This run uses the ASAP7 PDK with modified .lib files. The gates' delay, capacitance and power values were changed, so the results differ from those of the original ASAP7. The other PDK files (.lef, .gds, wire RC) are unchanged.

===== src/rtl/string_led_sequencer_if.sv =====
// -----------------------------------------------------------------------------
// string_led_sequencer_if
// SRAM read port used by the LED string sequencer.
//   cs_n  : chip select, active low (driven by the sequencer)
//   addr  : byte address, ASIZE bits (driven by the sequencer)
//   rdata : read data, valid the cycle after cs_n=0 (driven by the SRAM)
// Modports: master = sequencer side, slave = SRAM side.
// -----------------------------------------------------------------------------
interface string_led_sequencer_if #(
   parameter int ASIZE = 32
) ();
   logic             cs_n;
   logic [ASIZE-1:0] addr;
   logic [7:0]       rdata;

   modport master (output cs_n, output addr, input rdata);
   modport slave  (input cs_n, input addr, output rdata);
endinterface


===== src/rtl/string_led_sequencer.sv =====
// -----------------------------------------------------------------------------
// string_led_sequencer
// Reads pixel bytes over an SRAM read port and serialises them as a
// WS2812-style one-wire stream (bit1 = H H L, bit0 = H L L, MSB first,
// three prescaled ticks per bit), followed by a RST_TICKS low latch gap
// after every pass over the buffer.
//
// Ports
//   clk, reset      clock (rising edge), synchronous active-high reset
//   controller_en   0 aborts any transfer on the next edge
//   prescaler       tick period = prescaler+1 clocks (latched at start)
//   polarity        1 inverts led_out (applied live)
//   w_count         number of passes over the buffer (latched at start)
//   w_first/w_last  inclusive byte address range (latched at start)
//   start           start strobe, honoured only in IDLE
//   progress        1 while a transfer is active
//   sram            SRAM read port (master modport)
//   led_out         serial LED data
//
// Build option: STRING_LED_LOOP_EN -- when defined, w_count==0 starts an
// endless transfer that only ends on controller_en=0 or reset; otherwise
// a start with w_count==0 is ignored.
// -----------------------------------------------------------------------------
module string_led_sequencer #(
   parameter int ASIZE     = 32,
   parameter int PSIZE     = 32,
   parameter int RST_TICKS = 200
) (
   input  logic                      clk,
   input  logic                      reset,
   input  logic                      controller_en,
   input  logic [PSIZE-1:0]          prescaler,
   input  logic                      polarity,
   input  logic [3:0]                w_count,
   input  logic [ASIZE-1:0]          w_first,
   input  logic [ASIZE-1:0]          w_last,
   input  logic                      start,
   output logic                      progress,
   string_led_sequencer_if.master    sram,
   output logic                      led_out
);

   localparam int GW = $clog2(RST_TICKS + 1);

   typedef enum logic [2:0] {
      S_IDLE,
      S_FETCH,
      S_LOAD,
      S_SHIFT,
      S_GAP
   } state_t;

   state_t           state_q, state_d;
   logic [PSIZE-1:0] presc_q, presc_d;
   logic [PSIZE-1:0] prescaler_q, prescaler_d;
   logic [ASIZE-1:0] first_q, first_d;
   logic [ASIZE-1:0] last_q, last_d;
   logic [3:0]       count_q, count_d;
   logic [3:0]       pass_q, pass_d;
   logic [1:0]       phase_q, phase_d;      // 0 = lead high, 1 = data, 2 = tail low
   logic [2:0]       bit_q, bit_d;          // bit index, 7 = MSB
   logic [7:0]       shift_q, shift_d;
   logic [7:0]       next_byte_q, next_byte_d;
   logic             pref_q, pref_d;        // next byte already fetched for this byte
   logic             cap_q, cap_d;          // rdata of the prefetch is valid this cycle
   logic [GW-1:0]    gap_q, gap_d;
   logic [ASIZE-1:0] addr_q, addr_d;
   logic             cs_n_q, cs_n_d;
   logic             progress_q, progress_d;
   logic             led_out_q, led_out_d;

   logic             tick;
   logic             count_ok;
   logic             done;
   logic             raw_d;

`ifdef STRING_LED_LOOP_EN
   assign count_ok = 1'b1;
`else
   assign count_ok = (w_count != 4'd0);
`endif

   always_comb begin
      state_d     = state_q;
      presc_d     = presc_q;
      prescaler_d = prescaler_q;
      first_d     = first_q;
      last_d      = last_q;
      count_d     = count_q;
      pass_d      = pass_q;
      phase_d     = phase_q;
      bit_d       = bit_q;
      shift_d     = shift_q;
      next_byte_d = next_byte_q;
      pref_d      = pref_q;
      cap_d       = 1'b0;
      gap_d       = gap_q;
      addr_d      = addr_q;
      cs_n_d      = 1'b1;
      progress_d  = progress_q;
      done        = 1'b0;
      tick        = (presc_q == prescaler_q);

      if (cap_q) begin
         next_byte_d = sram.rdata;
      end

      case (state_q)
         S_IDLE: begin
            if (start && controller_en && count_ok && (w_first <= w_last)) begin
               prescaler_d = prescaler;
               first_d     = w_first;
               last_d      = w_last;
               count_d     = w_count;
               pass_d      = 4'd0;
               addr_d      = w_first;
               cs_n_d      = 1'b0;
               progress_d  = 1'b1;
               state_d     = S_FETCH;
            end
         end

         S_FETCH: begin
            state_d = S_LOAD;
         end

         S_LOAD: begin
            shift_d = sram.rdata;
            presc_d = '0;
            phase_d = 2'd0;
            bit_d   = 3'd7;
            pref_d  = 1'b0;
            state_d = S_SHIFT;
         end

         S_SHIFT: begin
            presc_d = tick ? '0 : presc_q + 1'b1;
            // A prefetch pulse was issued last cycle; its data arrives next cycle.
            cap_d   = !cs_n_q;
            if (tick) begin
               if ((phase_q == 2'd0) && (bit_q == 3'd7) && (addr_q != last_q)) begin
                  cs_n_d = 1'b0;
                  addr_d = addr_q + 1'b1;
                  pref_d = 1'b1;
               end
               if (phase_q == 2'd2) begin
                  phase_d = 2'd0;
                  if (bit_q == 3'd0) begin
                     if (pref_q) begin
                        shift_d = next_byte_q;
                        bit_d   = 3'd7;
                        pref_d  = 1'b0;
                        presc_d = '0;
                     end else begin
                        gap_d   = '0;
                        state_d = S_GAP;
                     end
                  end else begin
                     bit_d   = bit_q - 3'd1;
                     shift_d = {shift_q[6:0], 1'b0};
                  end
               end else begin
                  phase_d = phase_q + 2'd1;
               end
            end
         end

         S_GAP: begin
            presc_d = tick ? '0 : presc_q + 1'b1;
            if (tick) begin
               if (gap_q == GW'(RST_TICKS - 1)) begin
                  pass_d = pass_q + 4'd1;
`ifdef STRING_LED_LOOP_EN
                  done = (count_q != 4'd0) && (pass_d == count_q);
`else
                  done = (pass_d == count_q);
`endif
                  if (done) begin
                     progress_d = 1'b0;
                     state_d    = S_IDLE;
                  end else begin
                     addr_d  = first_q;
                     cs_n_d  = 1'b0;
                     state_d = S_FETCH;
                  end
               end else begin
                  gap_d = gap_q + 1'b1;
               end
            end
         end

         default: begin
            state_d = S_IDLE;
         end
      endcase

      // Abort: return to IDLE with every counter cleared.
      if ((state_q != S_IDLE) && !controller_en) begin
         state_d    = S_IDLE;
         progress_d = 1'b0;
         cs_n_d     = 1'b1;
         cap_d      = 1'b0;
         presc_d    = '0;
         phase_d    = 2'd0;
         bit_d      = 3'd0;
         pass_d     = 4'd0;
         gap_d      = '0;
         pref_d     = 1'b0;
         addr_d     = '0;
      end

      // led_out is registered, so it is derived from the next-state values.
      raw_d     = (state_d == S_SHIFT) &&
                  ((phase_d == 2'd0) || ((phase_d == 2'd1) && shift_d[7]));
      led_out_d = raw_d ^ polarity;
   end

   always_ff @(posedge clk) begin
      if (reset) begin
         state_q     <= S_IDLE;
         presc_q     <= '0;
         prescaler_q <= '0;
         first_q     <= '0;
         last_q      <= '0;
         count_q     <= 4'd0;
         pass_q      <= 4'd0;
         phase_q     <= 2'd0;
         bit_q       <= 3'd0;
         shift_q     <= 8'd0;
         next_byte_q <= 8'd0;
         pref_q      <= 1'b0;
         cap_q       <= 1'b0;
         gap_q       <= '0;
         addr_q      <= '0;
         cs_n_q      <= 1'b1;
         progress_q  <= 1'b0;
         led_out_q   <= polarity;
      end else begin
         state_q     <= state_d;
         presc_q     <= presc_d;
         prescaler_q <= prescaler_d;
         first_q     <= first_d;
         last_q      <= last_d;
         count_q     <= count_d;
         pass_q      <= pass_d;
         phase_q     <= phase_d;
         bit_q       <= bit_d;
         shift_q     <= shift_d;
         next_byte_q <= next_byte_d;
         pref_q      <= pref_d;
         cap_q       <= cap_d;
         gap_q       <= gap_d;
         addr_q      <= addr_d;
         cs_n_q      <= cs_n_d;
         progress_q  <= progress_d;
         led_out_q   <= led_out_d;
      end
   end

   assign progress  = progress_q;
   assign sram.cs_n = cs_n_q;
   assign sram.addr = addr_q;
   assign led_out   = led_out_q;

endmodule

===== src/flat_wrapper.sv =====
// flat-port wrapper written by rule: the top's interface ports become plain ports
module string_led_sequencer_flat 
#(
   parameter int ASIZE     = 32,
   parameter int PSIZE     = 32,
   parameter int RST_TICKS = 200
)
  (clk, reset, controller_en, prescaler, polarity, w_count, w_first, w_last, start, progress, led_out, sram_cs_n, sram_addr, sram_rdata);
  string_led_sequencer_if #(.ASIZE(ASIZE)) sram_i ();
  input  logic clk;
  input  logic reset;
  input  logic controller_en;
  input  logic [PSIZE-1:0] prescaler;
  input  logic polarity;
  input  logic [3:0] w_count;
  input  logic [ASIZE-1:0] w_first;
  input  logic [ASIZE-1:0] w_last;
  input  logic start;
  output logic progress;
  output logic led_out;
  output wire logic [$bits(sram_i.cs_n)-1:0] sram_cs_n;
  output wire logic [$bits(sram_i.addr)-1:0] sram_addr;
  input wire logic [$bits(sram_i.rdata)-1:0] sram_rdata;
  assign sram_cs_n = sram_i.cs_n;
  assign sram_addr = sram_i.addr;
  assign sram_i.rdata = sram_rdata;
  string_led_sequencer #(.ASIZE(ASIZE), .PSIZE(PSIZE), .RST_TICKS(RST_TICKS)) u_core (.clk(clk), .reset(reset), .controller_en(controller_en), .prescaler(prescaler), .polarity(polarity), .w_count(w_count), .w_first(w_first), .w_last(w_last), .start(start), .progress(progress), .sram(sram_i), .led_out(led_out));
endmodule

===== config.mk =====
export PLATFORM = asap7
export DESIGN_NAME = string_led_sequencer_flat
export DESIGN_NICKNAME = d
export VERILOG_FILES = /design/src/rtl/string_led_sequencer_if.sv /design/src/rtl/string_led_sequencer.sv /design/src/flat_wrapper.sv
export SDC_FILE = /design/constraint.sdc
export NUM_CORES = 1
export LEC_CHECK = 0
export BC_NLDM_LIB_FILES = /design/modified/asap7sc7p5t_AO_RVT_FF_nldm_211120.lib /design/modified/asap7sc7p5t_INVBUF_RVT_FF_nldm_220122.lib /design/modified/asap7sc7p5t_OA_RVT_FF_nldm_211120.lib /design/modified/asap7sc7p5t_SIMPLE_RVT_FF_nldm_211120.lib /design/modified/asap7sc7p5t_SEQ_RVT_FF_nldm_220123.lib
export BUFFER_PORTS_ARGS = -buffer_cell BUFx2_ASAP7_75t_R
export CAP_MARGIN = 20
export CELL_PAD_IN_SITES_DETAIL_PLACEMENT = 1
export CELL_PAD_IN_SITES_GLOBAL_PLACEMENT = 1
export CORE_AREA = 1 1 19.9 27.6
export CORNER = BC
export CTS_CLUSTER_DIAMETER = 25
export DETAILED_ROUTE_END_ITERATION = 10
export DIE_AREA = 0 0 20.9 28.6
export PLACE_DENSITY_LB_ADDON = 0.1
export REMOVE_ABC_BUFFERS = 1
export SLEW_MARGIN = 5
export SYNTH_ARGS = -nofsm -noshare
export SYNTH_HDL_FRONTEND = slang
export SYNTH_SLANG_ARGS = --single-unit

===== constraint.sdc =====
# times in ps, capacitances in fF
create_clock -name clk -period 320 [get_ports clk]
set_clock_uncertainty 10 [all_clocks]
set_input_delay 16 -clock clk [delete_from_list [all_inputs] [get_ports clk]]
set_output_delay 16 -clock clk [all_outputs]
set_load 2 [all_outputs]

===== asap7_excerpts/config.mk =====
# Excerpt of asap7/config.mk
# The design's config.mk overrides what is set with ?=.
export DONT_USE_CELLS          = *x1p*_ASAP7* *xp*_ASAP7*
export DONT_USE_CELLS          += SDF* ICG*
export PLACE_DENSITY ?= 0.60
export MIN_ROUTING_LAYER       ?= M2
export MIN_CLK_ROUTING_LAYER   ?= M4
export MAX_ROUTING_LAYER       ?= M7

===== asap7_excerpts/tech.lef =====
# Excerpt of asap7/lef/asap7_tech_1x_201209.lef
LAYER M1
  TYPE ROUTING ;
  DIRECTION VERTICAL ;
  PITCH 0.036 ;
  WIDTH 0.018 ;
END M1
LAYER M2
  TYPE ROUTING ;
  DIRECTION HORIZONTAL ;
  WIDTH 0.018 ;
  PITCH 0.045 0.036 ;
END M2
LAYER M3
  TYPE ROUTING ;
  DIRECTION VERTICAL ;
  PITCH 0.036 ;
  WIDTH 0.018 ;
END M3
LAYER M4
  TYPE ROUTING ;
  DIRECTION HORIZONTAL ;
  PITCH 0.048 ;
  WIDTH 0.024 ;
END M4
LAYER M5
  TYPE ROUTING ;
  DIRECTION VERTICAL ;
  PITCH 0.048 ;
  WIDTH 0.024 ;
END M5
LAYER M6
  TYPE ROUTING ;
  DIRECTION HORIZONTAL ;
  PITCH 0.064 ;
  WIDTH 0.032 ;
END M6
LAYER M7
  TYPE ROUTING ;
  DIRECTION VERTICAL ;
  PITCH 0.064 ;
  WIDTH 0.032 ;
  TYPE ROUTING ;
  DIRECTION VERTICAL ;
END M7
# Excerpt of asap7/lef/asap7sc7p5t_28_R_1x_220121a.lef
SITE asap7sc7p5t
  CLASS CORE ;
  SIZE 0.054 BY 0.270 ;
END asap7sc7p5t

===== asap7_excerpts/setRC.tcl =====
# Excerpt of asap7/setRC.tcl
# kohm/um and fF/um, for estimates until the routed wires are extracted.
set_layer_rc -layer M2 -resistance 4.62311E-02 -capacitance 1.84542E-01
set_layer_rc -layer M3 -resistance 3.63251E-02 -capacitance 1.53955E-01
set_layer_rc -layer M4 -resistance 2.03083E-02 -capacitance 1.89434E-01
set_layer_rc -layer M5 -resistance 1.93005E-02 -capacitance 1.71593E-01
set_layer_rc -layer M6 -resistance 1.18619E-02 -capacitance 1.76146E-01
set_layer_rc -layer M7 -resistance 1.25311E-02 -capacitance 1.47030E-01
set_wire_rc -signal -resistance 3.23151E-02 -capacitance 1.73323E-01
set_wire_rc -clock -resistance 5.13971E-02 -capacitance 1.44549E-01

===== asap7_excerpts/modified/cells.lib =====
/* Modified .lib (not the original ASAP7 values) */
/* Excerpt of the modified library that the flow read. Cells: for some kinds of gate, the type with
   the most instances after synthesis of run 1. Some cells of the worst setup path after layout of
   run 1 are included. Some of that path's arcs have their delay table, with only the index points
   near the path's slews and loads. Where several tables fit an arc's edges, the slowest sets its
   delay; tables that set no delay on this path are left out. Further tables are examples, with
   their first few index points only. Units and nominal conditions, the same in each file, are given
   once. Other cells, attributes and tables are omitted. */
/* /design/modified/asap7sc7p5t_AO_RVT_FF_nldm_211120.lib (modified) */
library (asap7sc7p5t_AO_RVT_FF_nldm_211120) {
  delay_model : table_lookup;
  capacitive_load_unit (1,ff);
  leakage_power_unit : "1pW";
  time_unit : "1ps";
  voltage_unit : "1V";
  nom_voltage : 0.77;
  lu_table_template (delay_template_7x7_x1) {
    variable_1 : input_net_transition;
    variable_2 : total_output_net_capacitance;
  }
  cell (AO21x1_ASAP7_75t_R) {
    area : 0.08748;
    leakage_power () {
      value : 142.706;
    }
    pin (Y) {
      direction : output;
      function : "(A1 * A2) + (B)";
      max_capacitance : 46.08;
    }
    pin (A1) {
      direction : input;
      capacitance : 0.576607;
      rise_capacitance : 0.576607;
      fall_capacitance : 0.568785;
    }
    pin (A2) {
      direction : input;
      capacitance : 0.589781;
      rise_capacitance : 0.589781;
      fall_capacitance : 0.589621;
    }
    pin (B) {
      direction : input;
      capacitance : 0.590051;
      rise_capacitance : 0.582941;
      fall_capacitance : 0.590051;
    }
  }
  cell (AOI22x1_ASAP7_75t_R) {
    area : 0.1458;
    pin (Y) {
      direction : output;
      function : "(!A1 * !B1) + (!A1 * !B2) + (!A2 * !B1) + (!A2 * !B2)";
      max_capacitance : 46.08;
      timing () {
        related_pin : "A2";
        timing_sense : negative_unate;
        timing_type : combinational;
        when : "(A1 * !B1 * B2)";
        cell_fall (delay_template_7x7_x1) {
          index_1 ("10, 20");
          index_2 ("1.44, 2.88, 5.76");
          values ( \
            "6.7349, 8.92834, 13.2393", \
            "8.4315, 11.0832, 15.4795" \
          );
        }
      }
    }
    pin (A1) {
      direction : input;
      capacitance : 1.11499;
      rise_capacitance : 1.11499;
      fall_capacitance : 1.09919;
    }
    pin (A2) {
      direction : input;
      capacitance : 1.24151;
      rise_capacitance : 1.24151;
      fall_capacitance : 1.24111;
    }
    pin (B1) {
      direction : input;
      capacitance : 1.02597;
      rise_capacitance : 1.02529;
      fall_capacitance : 1.02597;
    }
    pin (B2) {
      direction : input;
      capacitance : 1.16116;
      rise_capacitance : 1.14757;
      fall_capacitance : 1.16116;
    }
  }
}
/* /design/modified/asap7sc7p5t_INVBUF_RVT_FF_nldm_220122.lib (modified) */
library (asap7sc7p5t_INVBUF_RVT_FF_nldm_211120) {
  lu_table_template (delay_template_7x7_x1) {
    variable_1 : input_net_transition;
    variable_2 : total_output_net_capacitance;
  }
  cell (BUFx2_ASAP7_75t_R) {
    area : 0.0729;
    leakage_power () {
      value : 230.493;
    }
    pin (Y) {
      direction : output;
      function : "A";
      max_capacitance : 92.16;
    }
    pin (A) {
      direction : input;
      capacitance : 0.427011;
      rise_capacitance : 0.427011;
      fall_capacitance : 0.426762;
    }
  }
  cell (BUFx3_ASAP7_75t_R) {
    area : 0.08748;
    pin (Y) {
      direction : output;
      function : "A";
      max_capacitance : 92.16;
      timing () {
        related_pin : "A";
        timing_sense : positive_unate;
        timing_type : combinational;
        cell_fall (delay_template_7x7_x1) {
          index_1 ("20, 40, 80");
          index_2 ("5.76, 11.52");
          values ( \
            "19.2884, 23.6676", \
            "23.686, 28.1515", \
            "29.8435, 34.4137" \
          );
        }
      }
    }
    pin (A) {
      direction : input;
      capacitance : 0.5132;
      rise_capacitance : 0.513091;
      fall_capacitance : 0.5132;
    }
  }
  cell (INVx1_ASAP7_75t_R) {
    area : 0.04374;
    leakage_power () {
      value : 53.8167;
    }
    pin (Y) {
      direction : output;
      function : "!A";
      max_capacitance : 46.08;
      timing () {
        related_pin : "A";
        timing_sense : negative_unate;
        timing_type : combinational;
        cell_rise (delay_template_7x7_x1) {
          index_1 ("5, 10");
          index_2 ("0.72, 1.44");
          values ( \
            "5.66287, 7.81609", \
            "7.27438, 9.64965" \
          );
        }
      }
    }
    pin (A) {
      direction : input;
      capacitance : 0.485438;
      rise_capacitance : 0.485411;
      fall_capacitance : 0.485438;
    }
  }
}
/* /design/modified/asap7sc7p5t_OA_RVT_FF_nldm_211120.lib (modified) */
library (asap7sc7p5t_OA_RVT_FF_nldm_211120) {
  lu_table_template (delay_template_7x7_x1) {
    variable_1 : input_net_transition;
    variable_2 : total_output_net_capacitance;
  }
  power_lut_template (power_template_7x7_x1) {
    variable_1 : input_transition_time;
    variable_2 : total_output_net_capacitance;
  }
  cell (OA211x2_ASAP7_75t_R) {
    area : 0.11664;
    leakage_power () {
      value : 234.023;
    }
    pin (Y) {
      direction : output;
      function : "(A1 * B * C) + (A2 * B * C)";
      max_capacitance : 92.16;
      internal_power () {
        related_pin : "C";
        when : "(!A1 * A2 * B)";
        rise_power (power_template_7x7_x1) {
          index_1 ("5, 10, 20");
          index_2 ("1.44, 2.88, 5.76");
          values ( \
            "0.183822, 0.188627, 0.196024", \
            "0.182117, 0.18676, 0.19422", \
            "0.180001, 0.183924, 0.186211" \
          );
        }
      }
    }
    pin (A1) {
      direction : input;
      capacitance : 0.476226;
      rise_capacitance : 0.472242;
      fall_capacitance : 0.476226;
    }
    pin (A2) {
      direction : input;
      capacitance : 0.501969;
      rise_capacitance : 0.501659;
      fall_capacitance : 0.501969;
    }
    pin (B) {
      direction : input;
      capacitance : 0.384575;
      rise_capacitance : 0.384575;
      fall_capacitance : 0.378656;
    }
    pin (C) {
      direction : input;
      capacitance : 0.39359;
      rise_capacitance : 0.39359;
      fall_capacitance : 0.386445;
    }
  }
  cell (OAI21x1_ASAP7_75t_R) {
    area : 0.11664;
    pin (Y) {
      direction : output;
      function : "(!A1 * !A2) + (!B)";
      max_capacitance : 46.08;
      timing () {
        related_pin : "A1";
        timing_sense : negative_unate;
        timing_type : combinational;
        cell_rise (delay_template_7x7_x1) {
          index_1 ("5, 10, 20");
          index_2 ("1.44, 2.88, 5.76");
          values ( \
            "6.67803, 9.2729, 14.4155", \
            "7.71078, 10.3136, 15.4353", \
            "9.78215, 12.5702, 17.7337" \
          );
        }
      }
    }
    pin (A1) {
      direction : input;
      capacitance : 1.0905;
      rise_capacitance : 1.0905;
      fall_capacitance : 1.07793;
    }
    pin (A2) {
      direction : input;
      capacitance : 0.94945;
      rise_capacitance : 0.948297;
      fall_capacitance : 0.94945;
    }
    pin (B) {
      direction : input;
      capacitance : 1.21342;
      rise_capacitance : 1.21288;
      fall_capacitance : 1.21342;
    }
  }
}
/* /design/modified/asap7sc7p5t_SIMPLE_RVT_FF_nldm_211120.lib (modified) */
library (asap7sc7p5t_SIMPLE_RVT_FF_nldm_250407) {
  lu_table_template (delay_template_7x7) {
    variable_1 : input_net_transition;
    variable_2 : total_output_net_capacitance;
  }
  power_lut_template (power_template_7x7) {
    variable_1 : input_transition_time;
    variable_2 : total_output_net_capacitance;
  }
  cell (AND3x1_ASAP7_75t_R) {
    area : 0.08748;
    cell_leakage_power : 122.516;
    leakage_power () {
      value : 122.516;
    }
    pin (Y) {
      direction : output;
      function : "(A * B * C)";
      max_capacitance : 46.08;
      timing () {
        related_pin : "A";
        timing_sense : positive_unate;
        timing_type : combinational;
        cell_rise (delay_template_7x7) {
          index_1 ("5, 10, 20");
          index_2 ("0.72, 1.44");
          values ( \
            "12.5068, 14.5395", \
            "13.5039, 15.5253", \
            "15.4803, 17.5123" \
          );
        }
      }
    }
    pin (A) {
      direction : input;
      capacitance : 0.457325;
      rise_capacitance : 0.456695;
      fall_capacitance : 0.457325;
    }
    pin (B) {
      direction : input;
      capacitance : 0.428713;
      rise_capacitance : 0.428713;
      fall_capacitance : 0.420893;
    }
    pin (C) {
      direction : input;
      capacitance : 0.451792;
      rise_capacitance : 0.451792;
      fall_capacitance : 0.443435;
    }
  }
  cell (MAJx2_ASAP7_75t_R) {
    area : 0.13122;
    cell_leakage_power : 209.165;
    leakage_power () {
      value : 209.165;
    }
    pin (Y) {
      direction : output;
      function : "(A * B) + (A * C) + (B * C)";
      max_capacitance : 92.16;
      timing () {
        related_pin : "A";
        timing_sense : positive_unate;
        timing_type : combinational;
        cell_rise (delay_template_7x7) {
          index_1 ("5, 10, 20");
          index_2 ("1.44, 2.88, 5.76");
          values ( \
            "20.9322, 24.1708, 29.7109", \
            "22.7515, 25.985, 31.5116", \
            "26.3503, 29.5741, 35.0879" \
          );
        }
      }
    }
    pin (A) {
      direction : input;
      capacitance : 0.528071;
      rise_capacitance : 0.528071;
      fall_capacitance : 0.527826;
    }
    pin (B) {
      direction : input;
      capacitance : 1.00056;
      rise_capacitance : 0.99172;
      fall_capacitance : 1.00056;
    }
    pin (C) {
      direction : input;
      capacitance : 0.861648;
      rise_capacitance : 0.859608;
      fall_capacitance : 0.861648;
    }
  }
  cell (NAND2x1_ASAP7_75t_R) {
    area : 0.08748;
    cell_leakage_power : 111.725;
    leakage_power () {
      value : 111.725;
    }
    pin (Y) {
      direction : output;
      function : "(!A) + (!B)";
      max_capacitance : 46.08;
      timing () {
        related_pin : "A";
        timing_sense : negative_unate;
        timing_type : combinational;
        cell_rise (delay_template_7x7) {
          index_1 ("5, 10, 20");
          index_2 ("0.72, 1.44");
          values ( \
            "6.2815, 7.90333", \
            "7.60912, 9.24064", \
            "9.95838, 11.8996" \
          );
        }
      }
    }
    pin (A) {
      direction : input;
      capacitance : 0.776866;
      rise_capacitance : 0.776866;
      fall_capacitance : 0.752623;
    }
    pin (B) {
      direction : input;
      capacitance : 0.777996;
      rise_capacitance : 0.776837;
      fall_capacitance : 0.777996;
    }
  }
  cell (NOR2x1_ASAP7_75t_R) {
    area : 0.08748;
    cell_leakage_power : 87.6172;
    leakage_power () {
      value : 87.6172;
    }
    pin (Y) {
      direction : output;
      function : "(!A * !B)";
      max_capacitance : 46.08;
      timing () {
        related_pin : "A";
        timing_sense : negative_unate;
        timing_type : combinational;
        cell_rise (delay_template_7x7) {
          index_1 ("5, 10");
          index_2 ("0.72, 1.44, 2.88");
          values ( \
            "8.51189, 10.8817, 15.5169", \
            "10.0408, 12.4863, 17.1446" \
          );
        }
      }
    }
    pin (A) {
      direction : input;
      capacitance : 1.15481;
      rise_capacitance : 1.11592;
      fall_capacitance : 1.15481;
    }
    pin (B) {
      direction : input;
      capacitance : 1.17044;
      rise_capacitance : 1.17044;
      fall_capacitance : 1.16836;
    }
  }
  cell (OR2x2_ASAP7_75t_R) {
    area : 0.08748;
    pin (Y) {
      direction : output;
      function : "(A) + (B)";
      max_capacitance : 92.16;
      timing () {
        related_pin : "A";
        timing_sense : positive_unate;
        timing_type : combinational;
        cell_fall (delay_template_7x7) {
          index_1 ("10, 20");
          index_2 ("5.76, 11.52, 23.04");
          values ( \
            "22.413, 29.0573, 41.6065", \
            "24.4658, 31.1222, 43.6653" \
          );
        }
      }
    }
    pin (A) {
      direction : input;
      capacitance : 0.505225;
      rise_capacitance : 0.49413;
      fall_capacitance : 0.505225;
    }
    pin (B) {
      direction : input;
      capacitance : 0.503397;
      rise_capacitance : 0.503397;
      fall_capacitance : 0.502894;
    }
  }
  cell (OR3x1_ASAP7_75t_R) {
    area : 0.08748;
    cell_leakage_power : 173.28;
    leakage_power () {
      value : 173.28;
    }
    pin (Y) {
      direction : output;
      function : "(A) + (B) + (C)";
      max_capacitance : 46.08;
    }
    pin (A) {
      direction : input;
      capacitance : 0.575252;
      rise_capacitance : 0.575252;
      fall_capacitance : 0.574171;
    }
    pin (B) {
      direction : input;
      capacitance : 0.539605;
      rise_capacitance : 0.529285;
      fall_capacitance : 0.539605;
    }
    pin (C) {
      direction : input;
      capacitance : 0.568716;
      rise_capacitance : 0.557183;
      fall_capacitance : 0.568716;
    }
  }
  cell (OR5x1_ASAP7_75t_R) {
    area : 0.11664;
    pin (Y) {
      direction : output;
      function : "(A) + (B) + (C) + (D) + (E)";
      max_capacitance : 46.08;
      timing () {
        related_pin : "E";
        timing_sense : positive_unate;
        timing_type : combinational;
        cell_fall (delay_template_7x7) {
          index_1 ("10, 20");
          index_2 ("0.72, 1.44, 2.88");
          values ( \
            "29.7564, 32.6702, 37.4197", \
            "31.0944, 34.0106, 38.7534" \
          );
        }
      }
    }
    pin (A) {
      direction : input;
      capacitance : 0.499259;
      rise_capacitance : 0.499259;
      fall_capacitance : 0.497584;
    }
    pin (B) {
      direction : input;
      capacitance : 0.459781;
      rise_capacitance : 0.449754;
      fall_capacitance : 0.459781;
    }
    pin (C) {
      direction : input;
      capacitance : 0.458017;
      rise_capacitance : 0.447504;
      fall_capacitance : 0.458017;
    }
    pin (D) {
      direction : input;
      capacitance : 0.458374;
      rise_capacitance : 0.447044;
      fall_capacitance : 0.458374;
    }
    pin (E) {
      direction : input;
      capacitance : 0.494251;
      rise_capacitance : 0.4822;
      fall_capacitance : 0.494251;
    }
  }
  cell (XNOR2x2_ASAP7_75t_R) {
    area : 0.16038;
    cell_leakage_power : 359.67;
    leakage_power () {
      value : 359.67;
    }
    pin (Y) {
      direction : output;
      function : "(A * B) + (!A * !B)";
      max_capacitance : 92.16;
      internal_power () {
        related_pin : "B";
        rise_power (power_template_7x7) {
          index_1 ("5, 10");
          index_2 ("1.44, 2.88");
          values ( \
            "1.55032, 1.57479", \
            "1.53551, 1.55852" \
          );
        }
      }
    }
    pin (A) {
      direction : input;
      capacitance : 0.790035;
      rise_capacitance : 0.785356;
      fall_capacitance : 0.790035;
    }
    pin (B) {
      direction : input;
      capacitance : 0.740468;
      rise_capacitance : 0.740468;
      fall_capacitance : 0.670298;
    }
  }
  cell (XOR2x2_ASAP7_75t_R) {
    area : 0.16038;
    pin (Y) {
      direction : output;
      function : "(A * !B) + (!A * B)";
      max_capacitance : 92.16;
      timing () {
        related_pin : "A";
        timing_sense : non_unate;
        timing_type : combinational;
        cell_fall (delay_template_7x7) {
          index_1 ("10, 20, 40");
          index_2 ("1.44, 2.88, 5.76");
          values ( \
            "18.2561, 20.574, 24.3857", \
            "21.1236, 23.4292, 27.2383", \
            "25.9748, 28.3515, 32.223" \
          );
        }
      }
    }
    pin (A) {
      direction : input;
      capacitance : 0.726953;
      rise_capacitance : 0.670665;
      fall_capacitance : 0.726953;
    }
    pin (B) {
      direction : input;
      capacitance : 0.78967;
      rise_capacitance : 0.78967;
      fall_capacitance : 0.784896;
    }
  }
}
/* /design/modified/asap7sc7p5t_SEQ_RVT_FF_nldm_220123.lib (modified) */
library (asap7sc7p5t_SEQ_RVT_FF_nldm_220123) {
  lu_table_template (delay_template_7x7) {
    variable_1 : input_net_transition;
    variable_2 : total_output_net_capacitance;
  }
  power_lut_template (passive_power_template_7x1) {
    variable_1 : input_transition_time;
  }
  cell (DFFHQNx1_ASAP7_75t_R) {
    area : 0.2916;
    leakage_power () {
      value : 189.879;
    }
    pin (QN) {
      direction : output;
      function : "IQN";
      max_capacitance : 46.08;
      timing () {
        related_pin : "CLK";
        timing_sense : non_unate;
        timing_type : rising_edge;
        cell_rise (delay_template_7x7) {
          index_1 ("10, 20");
          index_2 ("1.44, 2.88, 5.76");
          values ( \
            "31.2816, 35.6985, 43.0995", \
            "33.3923, 37.8033, 45.1889" \
          );
        }
      }
    }
    pin (CLK) {
      direction : input;
      capacitance : 0.428048;
      rise_capacitance : 0.424308;
      fall_capacitance : 0.428048;
      internal_power () {
        when : "(!D * !QN)";
        fall_power (passive_power_template_7x1) {
          index_1 ("5, 10");
          values ( \
            "0.759136, 0.753008" \
          );
        }
      }
    }
    pin (D) {
      direction : input;
      capacitance : 0.509507;
      rise_capacitance : 0.509507;
      fall_capacitance : 0.50779;
    }
    ff (IQN,IQNN) {
      clocked_on : "CLK";
      next_state : "!D";
    }
  }
}

The following results are with the modified .lib, not the original.
==> Word level (Yosys, flattened, before mapping) <==
Cells that the tools add are included.
W data, S select, Z words.
{ "totals": {"word_cells": 150, "out_inout_bits": 35, "inputBits": 113, "register_bits": 205} }
{ "classes": {"mux": 67, "n_bitwise": 2, "n_eq_ne": 24, "n_reduce_logical": 31, "n_lt_le_gt_ge": 1, "add_sub_neg": 6} }
{ "op_table": {"columns": ["operator", "count"], "rows": [
  ["$mux W32", 11],
  ["$pmux W32 S3", 2],
  ["$mux W8", 10],
  ["$add A32 B1 Y32 const B", 2],
  ["$mux W3", 12],
  ["$eq A32 B32 Y1", 1],
  ["$le A32 B32 Y1", 1],
  ["$ne A32 B32 Y1", 1],
  ["$pmux W8 S2", 2],
  ["$mux W1", 17],
  ["$ne A2 B1 Y1 const B", 8],
  ["$pmux W3 S5", 1],
  ["$reduce_and A7 Y1", 2],
  ["$mux W4", 3],
  ["$eq A3 B2 Y1 const B", 3],
  ["$reduce_bool A3 Y1", 3],
  ["$add A8 B1 Y8 const B", 1],
  ["$eq A8 B8 Y1 const B", 1],
  ["$logic_and A1 B1 Y1", 8],
  ["$pmux W4 S2", 1],
  ["$reduce_and A4 Y1", 2],
  ["$eq A3 B3 Y1 const B", 2],
  ["$logic_not A3 Y1", 2],
  ["$mux W2", 3],
  ["other kinds (24)", 32]
]} }

==> Depth between registers and ports, before layout <==
Gate-level depths: netlist of run 1.
{ "depth": {"word_depth": 11, "ltp_mapped": 12, "mapped_depth_nobuf": 9} }

==> Worst setup path before layout of run 1 <==
Ideal clock, no wire load.
{ "synth_timing": {"path_kind": "register to register", "start": "register u_core.addr_q[0], in the netlist u_core.sram.addr[0]", "end": "register u_core.addr_q[29], in the netlist u_core.sram.addr[29]", "setup_slack_ps": 38.4, "stages_incl_launch_ff": 11, "period_less_slack_ps": 281.6, "n_path_buf": 2, "required_time_ps": 304.3, "t_arrival_ps": 265.9, "setup_time_ps": 5.7, "cell_sequence": "DFFHQNx1 > BUFx6f > OR4x1 > OR5x1 > OR5x1 > OR4x1 > BUFx3 > OR3x1 > AND3x1 > OR5x1 > OA211x2"} }
{ "synth_via": {"elab_chain_len": 4, "word_cells_on_any_way": 8, "cone_classes": "add/sub (1); eq/ne (2); mux (3); reduce/logical (2)"} }
{ "synth_lines": {"columns": ["item", "line", "source"], "rows": [
  ["from (decl)", "string_led_sequencer.sv:67", "logic [ASIZE-1:0] addr_q, addr_d;"],
  ["from (signal assigned)", "string_led_sequencer.sv:253", "addr_q <= addr_d;"],
  ["$add A32 B1 Y32 / $ne A32 B32 Y1 (equally long branches)", "string_led_sequencer.sv:143, string_led_sequencer.sv:141", null],
  ["$mux W32 / $logic_and A1 B1 Y1 (equally long branches)", "string_led_sequencer.sv:141", "if ((phase_q == 2'd0) && (bit_q == 3'd7) && (addr_q != last_q)) begin"],
  ["$mux W32 / $ne A2 B1 Y1 (equally long branches)", null, null],
  ["$pmux W32 S3 / $reduce_and A7 Y1 (equally long branches)", null, null]
]} }
Parallel ways exist; a longest one is shown, timed or not. The select of a mux whose other input is x is not followed.
A chain may end at the register's enable or synchronous reset.

==> Final worst setup path of run 1 <==
{ "layout_timing": {"start": "register u_core.presc_q[15]", "end": "register u_core.addr_q[28], in the netlist u_core.sram.addr[28]"} }
{ "layout_via": {"elab_chain_len": 3, "word_cells_on_any_way": 4, "cone_classes": "eq/ne (3); reduce/logical (1)"} }
{ "layout_lines": {"columns": ["item", "line", "source"], "rows": [
  ["from (decl)", "string_led_sequencer.sv:54", "logic [PSIZE-1:0] presc_q, presc_d;"],
  ["from (signal assigned)", "string_led_sequencer.sv:240", "presc_q <= presc_d;"],
  ["$eq A32 B32 Y1 (*)", "string_led_sequencer.sv:102", "tick = (presc_q == prescaler_q);"],
  ["$ne A2 B1 Y1 (no source line)", null, null],
  ["$reduce_and A7 Y1 (no source line) (*)", null, null]
]} }
Every way passes the cells marked *; elsewhere a longest branch is shown, timed or not.

==> Use of the excerpt's cells after synthesis of run 1 <==
{ "synth_cell_usage": {"columns": ["cell_type", "count", "area_um2"], "rows": [
  ["DFFHQNx1", 205, 59.778],
  ["OA211x2", 143, 16.680],
  ["NAND2x1", 128, 11.197],
  ["INVx1", 128, 5.599],
  ["BUFx2", 88, 6.415],
  ["XNOR2x2", 73, 11.708],
  ["AND3x1", 58, 5.074],
  ["NOR2x1", 57, 4.986],
  ["OR3x1", 57, 4.986],
  ["AO21x1", 40, 3.499],
  ["XOR2x2", 38, 6.094],
  ["OR2x2", 31, 2.712],
  ["OAI21x1", 18, 2.100],
  ["OR5x1", 9, 1.050],
  ["AOI22x1", 5, 0.729],
  ["MAJx2", 4, 0.525],
  ["BUFx3", 1, 0.087],
  ["types not in the excerpt (22)", 242, 28.577],
  ["total", 1325, 171.796]
]} }

==> Cell delays on the worst setup path of the routed design of run 1 <==
Loads are pin plus wire capacitance. Wire resistance can move a delay away from a plain table lookup.
{ "layout_path_start": {"path_kind": "register to register", "launch_clk_at_ps": 56.1} }
{ "layout_path_arcs": {"columns": ["cell_type", "arc", "edge_in_out", "wire_delay_in_ps", "input_slew_ps", "load_cap_fF", "cell_delay_ps", "t_out_ps"], "rows": [
  ["DFFHQNx1", "CLK->QN", "rise->rise", 0.0, 14.1, 2.68, 35.9, 91.9],
  ["XOR2x2", "A->Y", "rise->fall", 0.1, 20.3, 0.69, 20.0, 112.1],
  ["OR4x1", "B->Y", "fall->fall", 0.1, 5.9, 1.17, 23.6, 135.7],
  ["OR5x1", "E->Y", "fall->fall", 0.2, 11.3, 0.74, 30.0, 165.9],
  ["OR4x1", "A->Y", "fall->fall", 0.1, 10.3, 3.80, 29.7, 195.7],
  ["BUFx3", "A->Y", "fall->fall", 1.3, 25.0, 7.51, 21.2, 218.1],
  ["OAI21x1", "A1->Y", "fall->rise", 0.8, 15.8, 1.89, 9.7, 228.6],
  ["AOI22x1", "A2->Y", "rise->fall", 0.1, 12.7, 2.08, 8.2, 236.9],
  ["OR2x2", "A->Y", "fall->fall", 0.3, 15.7, 11.52, 28.6, 265.8],
  ["BUFx6f", "A->Y", "fall->fall", 0.8, 33.0, 10.69, 20.5, 287.1],
  ["OR5x1", "B->Y", "fall->fall", 2.1, 14.6, 0.59, 26.6, 315.8],
  ["OA211x2", "B->Y", "fall->fall", 0.0, 10.2, 0.64, 17.9, 333.8]
]} }
{ "layout_capture": {"t_arrival_ps": 333.8, "required_time_ps": 360.2, "setup_slack_ps": 26.4} }

The following results are with the modified .lib, not the original.
==> flow_summary.toml, run 1 <==
[run_status]
status = "complete, no violations"

[grt]
grt_pass1_wl_mm = 7.656
top_usage_layer = "M3"
grt_pass1_vias = 13869
use_m2_pct = 21.34
grt_start_max_net_pins = 79
gr-usage-m4_pct = 1.697
m3_usage_pct = 23.49
overflow = 0
grt_usage_pct = 10.08

[finish]
fillerInstances = 3343
final_area_sq_um = 219.3
nets = 1940
diodes = 0
drive_gt1_share_pct = 54.08
multiInputGateArea_sq_um = 99.77
seqCellArea_sq_um = 59.78
area.growth.synth_to_final_pct = 27.64

[setup_path]
cp.arrival_ps = 334
r2r_cells = 11
worst_setup_path_end_kind = "register"
crit_type = "register to register"
cp.required_ps = 360
start_kind = "register"
cp_max_fo = 13

[clock_network]
clk_latency_ps = 56
tritoncts = "built"
postCtsSetupBuffers = 0
cts_buffer_depth = 3
clk_pin_slew_ps = 14
cts.sink_count = 205
cts_buffers = 15
clockRootBuffer = "BUFx8"
cts_max_level = 1

[route]
routed-wl-m4_um = 253
wl_m2_mm = 1.966
dr.first_iter.drc_count = 179
wl_per_cell_um = 2.540
dr.pass1.iters = 4
route.antenna.remaining_nets = 0
drc = 0
wl_m3_mm = 2.839
wl_mm = 5.161
vias = 14413
via_per_inst = 7.093

[min_path]
hold_depth = 5
hp-class = "input pin to register"

[place]
dpl_cell_area_sq_um = 184.9
hpwlAfterDp_mm = 3.503
dp_slack_ps = 25.08
gp_congestion = 0.5517
portBuffers = 147

[synth]
yosys.area.top_type = "DFFHQNx1"
synth-async-reset-ratio_pct = 0
syn_area_sq_um = 171.8
yosysUniqueCellTypes = 39
synth_area_leaders = "DFFHQNx1, OA211x2, XNOR2x2"
ys_ff_latch = 205
ys_warn_count = 1
syn_inst = 1325
ys_top_cells_by_count = "DFFHQNx1, OA211x2, INVx1, NAND2x1, BUFx2"
syn_avg_cell_area_sq_um = 0.1297
ys_seq_area_share_pct = 34.80
synthFlopType = "DFFHQNx1"
synth_most_common_cell = "DFFHQNx1"
synth.top_cell.area_share_pct = 34.80

[run]
drv_cap = 0

[sta]
fin_ws_ps = 26.36
tightest_slew_ps = 99.25
fmax_ghz = 3.405
post-route-period-util_pct = 91.76
rsz0062_at_grt = "false"
maxSlewViolCount = 0
maxSlewHeadroom_pct = 68.98
hold_viol = 0
layout_min_cycle_time_ps = 293.6
setup_violations = 0

[floorplan]
die_x_um = 20.90
row_count = 98
die_area_sq_um = 597.7
core_region_area_sq_um = 498.7
die_h_um = 28.60
initial_core_util_pct = 34.45
ios = 148

[power_and_ir_drop]
p_leak_uw = 0.2891
p_per_area_mw_per_mm2 = 11260
max-vdd-ir-drop_v = 0.005388
[per-layer routing]
metal	vias to the layer above	share of wire, %
M1	5658	-
M4	79	4.9
M5	0	2.0
M7	-	0
M2	8177	38
M6	0	0
M3	499	55
[worst max-delay path: stages (launching register included)]
cell,delay [ps]
DFFHQNx1,36
XOR2x2,20
OR4x1,24
OR5x1,30
OR4x1,30
BUFx3,21
OAI21x1,10
AOI22x1,8
OR2x2,29
BUFx6f,20
OR5x1,27
OA211x2,18
[final cells by class]
class / count / area share (%)
Clock buffer: 21 / 2.234
Tap cell: 196 / 2.606
Timing Repair Buffer: 575 / 19.54
Clock inverter: 5 / 0.2992
Inverter: 128 / 2.560
Sequential cell: 205 / 27.26
Multi-Input combinational cell: 902 / 45.50
[sequential cells by signal (all words and copies together) (netlist names), 8 cells and up]
signal	flops
u_core.first_q	32
u_core.last_q	32
u_core.presc_q	32
u_core.prescaler_q	32
u_core.sram.addr	32
u_core.gap_q	8
u_core.next_byte_q	8
u_core.shift_q	8
[kinds of logic after synthesis]
kind of cell,share of synthesized area [%]
xor gates and xnor gates,10.46
buffers and inverters,7.129
DFF,34.80
adders and majority gates,0.3055
and+or+nand+nor,23.28
AOI/OAI and AO/OA,24.03
[metrics by stage]
stage / total power, uW / TNS (ps) / cells / hold slack, ps / utilization [%]
5_1_grt: 2535 / 0 / 2032 / -0.5655 / 43.97
4_1_cts: 2467 / 0 / 1965 / -20.64 / 42.99
2_1_floorplan: 1469 / -797.8 / 1235 / 12.25 / -
6_report: 2468 / 0 / 2032 / 1.469 / 43.97
3_5_place_dp: 1593 / 0 / 1610 / 18.11 / 37.07
3_3_place_gp: 1592 / 0 / 1610 / 17.98 / 37.07
[layout by cell type, fill, tap and decap left out, types with 16 or more instances in the layout]
master,n
BUFx2,547
DFFHQNx1,205
OA211x2,143
NAND2x1,128
INVx1,127
XNOR2x2,73
AND3x1,58
OR3x1,57
NOR2x1,57
OA21x2,51
AO21x1,40
XOR2x2,38
OR4x1,37
AND2x2,32
OR2x2,31
BUFx3,24
AO22x1,23
AND4x1,23
OAI21x1,18
AO221x1,16
[power breakdown]
group / total [uW] / switching [uW] / internal, uW / leakage [uW]
Clock: 792 / 329 / 464 / 0.0131
Sequential: 1130 / 43.6 / 1090 / 0.0423
Combinational: 543 / 204 / 339 / 0.234
Total: 2470 / 576 / 1890 / 0.289
[what timing repair did]
item,in CTS,in global routing
gates resized for setup,0,0
hold buffers,329,67
endpoints found under the hold margin,153,67
[path summary, 6_finish.rpt]
check                                   startpoint                    to  slack [ps]
worst max-delay path            u_core.presc_q[15]  u_core.sram.addr[28]          26
worst min-delay path                    w_count[2]     u_core.count_q[2]           1
worst max register to register  u_core.presc_q[15]  u_core.sram.addr[28]          26
worst min register to register    u_core.sram.cs_n          u_core.cap_q          17
Power figures use the tool's default switching activity.
==> run 2, diff against run 1 <==
--- a/config.mk
+++ b/config.mk
@@ -6,7 +6,6 @@
 export NUM_CORES = 1
 export LEC_CHECK = 0
 export BC_NLDM_LIB_FILES = /design/modified/asap7sc7p5t_AO_RVT_FF_nldm_211120.lib /design/modified/asap7sc7p5t_INVBUF_RVT_FF_nldm_220122.lib /design/modified/asap7sc7p5t_OA_RVT_FF_nldm_211120.lib /design/modified/asap7sc7p5t_SIMPLE_RVT_FF_nldm_211120.lib /design/modified/asap7sc7p5t_SEQ_RVT_FF_nldm_220123.lib
-export BUFFER_PORTS_ARGS = -buffer_cell BUFx2_ASAP7_75t_R
 export CAP_MARGIN = 20
 export CELL_PAD_IN_SITES_DETAIL_PLACEMENT = 1
 export CELL_PAD_IN_SITES_GLOBAL_PLACEMENT = 1
@@ -15,6 +14,7 @@
 export CTS_CLUSTER_DIAMETER = 25
 export DETAILED_ROUTE_END_ITERATION = 10
 export DIE_AREA = 0 0 20.9 28.6
+export DONT_BUFFER_PORTS = 1
 export PLACE_DENSITY_LB_ADDON = 0.1
 export REMOVE_ABC_BUFFERS = 1
 export SLEW_MARGIN = 5
==> constraint.sdc (replaced) <==
# times in ps, capacitances in fF
create_clock -name clk -period 320 [get_ports clk]
set_clock_uncertainty 10 [all_clocks]
set_input_delay 16 -clock clk [delete_from_list [all_inputs] [get_ports clk]]
set_output_delay 16 -clock clk [all_outputs]
set_load 0.5 [all_outputs]
The following results are with the modified .lib, not the original.
==> run 2 against run 1 <==
Net effect: the run now ends with hold timing unresolved; non-clock buffer count up 19; core utilization up 0.17 points; clock power about the same.
==> flow_summary.toml, run 2 (synthesis gave the netlist of run 1 again) <==
[route]
route.antenna.remaining_nets = 0
via_per_inst = 7.053
wl_mm = 5.376
dr.first_iter.drc_count = 273
vias = 14451
wl_per_cell_um = 2.624
drc = 0
dr.pass1.iters = 4

[finish]
layout_common_cells = "BUFx2, DFFHQNx1, OA211x2"
final_common_cell = "BUFx2"
area.growth.synth_to_final_pct = 28.13
nets = 1959
fillerInstances = 3303
final_util_pct = 44.14
drive_gt1_share_pct = 54.51
diodes = 0

[floorplan]
die_h_um = 28.60
die_area_sq_um = 597.7
row_count = 98
ios = 148
core_region_area_sq_um = 498.7
die_x_um = 20.90
initial_core_util_pct = 34.45

[place]
gp_congestion = 0.5512
portBuffers = 0
hpwlAfterDp_mm = 3.492

[clock_network]
cts_buffers = 15
clockRootBuffer = "BUFx8"
clk_latency_ps = 55
cts.sink_count = 205
clk_pin_slew_ps = 10
cts_buffer_depth = 3
cts-resized-gates = 0
cts_max_level = 1
tritoncts = "built"

[setup_path]
start_kind = "register"
crit_path_max_incr_delay_ps = 42
critPathBufInv = 3
crit_type = "register to register"
crit_top_cell = "OR4x1"
crit_chain = "XOR2x2 -> OR4x1 -> OR4x1 -> OR4x1 -> BUFx3 -> OR2x2 -> OA22x2 -> OR4x1 -> OA211x2 -> XOR2x2 -> BUFx2 -> BUFx2"
slowest_stage = "DFFHQNx1"
cp_max_fo = 8
cp.required_ps = 356
crit_family = "simple AND/OR/NAND/NOR gates"
worst_setup_path_end_kind = "register"
cp.arrival_ps = 346

[min_path]
hp-class = "input pin to register"

[grt]
grt_pass1_vias = 13101
grt_usage_pct = 10.13
grt_start_max_net_pins = 77
grt_pass1_wl_mm = 7.545
overflow = 0

[sta]
maxSlewViolCount = 0
hold_viol = 1
fmax_ghz = 3.218
tightest_slew_ps = 164.8
maxSlewHeadroom_pct = 48.51
holdWs_ps = -0.01643
post-route-period-util_pct = 97.11
rsz0062_at_grt = "false"
layout_min_cycle_time_ps = 310.7
setup_violations = 0

[run_status]
failed_checks = "hold timing"
status = "finished with violations"

[power_and_ir_drop]
p_leak_uw = 0.2943
max-vdd-ir-drop_v = 0.003783
total_power_uw = 2453
p_per_area_mw_per_mm2 = 11140

[run]
drv_cap = 0
run 2: changes by cell type in the layout (fill, tap and decap cells not counted):
| cell | delta |
|---|---|
| BUFx6f | -3 |
| BUFx3 | +2 |
| INVx4 | -3 |
| CKINVDCx8 | -1 |
| INVx6 | +1 |
| BUFx2 | +21 |
| INVx3 | -1 |
| BUFx4f | +1 |
run 2: timing repair:
item	CTS	global route
hold buffers	298	265
endpoints found under the hold margin	168	130
setup buffers	0	0
run 2: area by class of cell:
class                           count  area, sq um  share of cell area, %
Clock buffer                       23        5.088                  2.312
Clock inverter                      1       0.1166                0.05299
Inverter                          128        5.613                  2.550
Multi-Input combinational cell    902        99.77                  45.32
Sequential cell                   205        59.78                  27.16
Tap cell                          196        5.715                  2.596
Timing Repair Buffer              594        44.05                  20.01
run 2: worst paths after layout:
path	start	to	slack, ps	depth (start not counted)
worst max-delay path	u_core.presc_q[18]	u_core.led_out	9	12
worst min-delay path	w_first[27]	u_core.sram.addr[27]	-0.02	6
worst max register to register	u_core.presc_q[18]	u_core.led_out	9	12
worst min register to register	u_core.sram.cs_n	u_core.cap_q	15	1
run 2: where the power goes:
group          internal, uW  switching [uW]
sequential             1090            43.7
clock                   470             319
combinational           341             188
total                  1900             551
run 2: metal layers:
layer  vias up  global-route usage (%)  wire length (um)
M1        5693                       -                 -
M2        8116                   20.92              1971
M3         546                   23.16              2922
M4          94                   2.818               368
M5           2                   1.742               114
M6           0                       0                 0
M7           -                       0                 0
run 2: metrics by stage:
step                      setup slack (ps)  std cells  setup TNS [ps]  cell area [sq um]
after floorplan                     -9.588       1235          -797.8              165.1
after global placement               27.30       1462               0              173.9
after detailed placement             26.50       1462               0              173.9
after CTS                            18.34       1784               0              200.8
after global routing                 2.799       2049               0              220.1
final                                9.257       2049               0              220.1
run 2: tightest hold or removal path, cell delays in order:
cell and delay, ps:
BUFx2 10, BUFx2 12, AO222x2 13, INVx1 5, OR3x1 11, AOI21x1 4
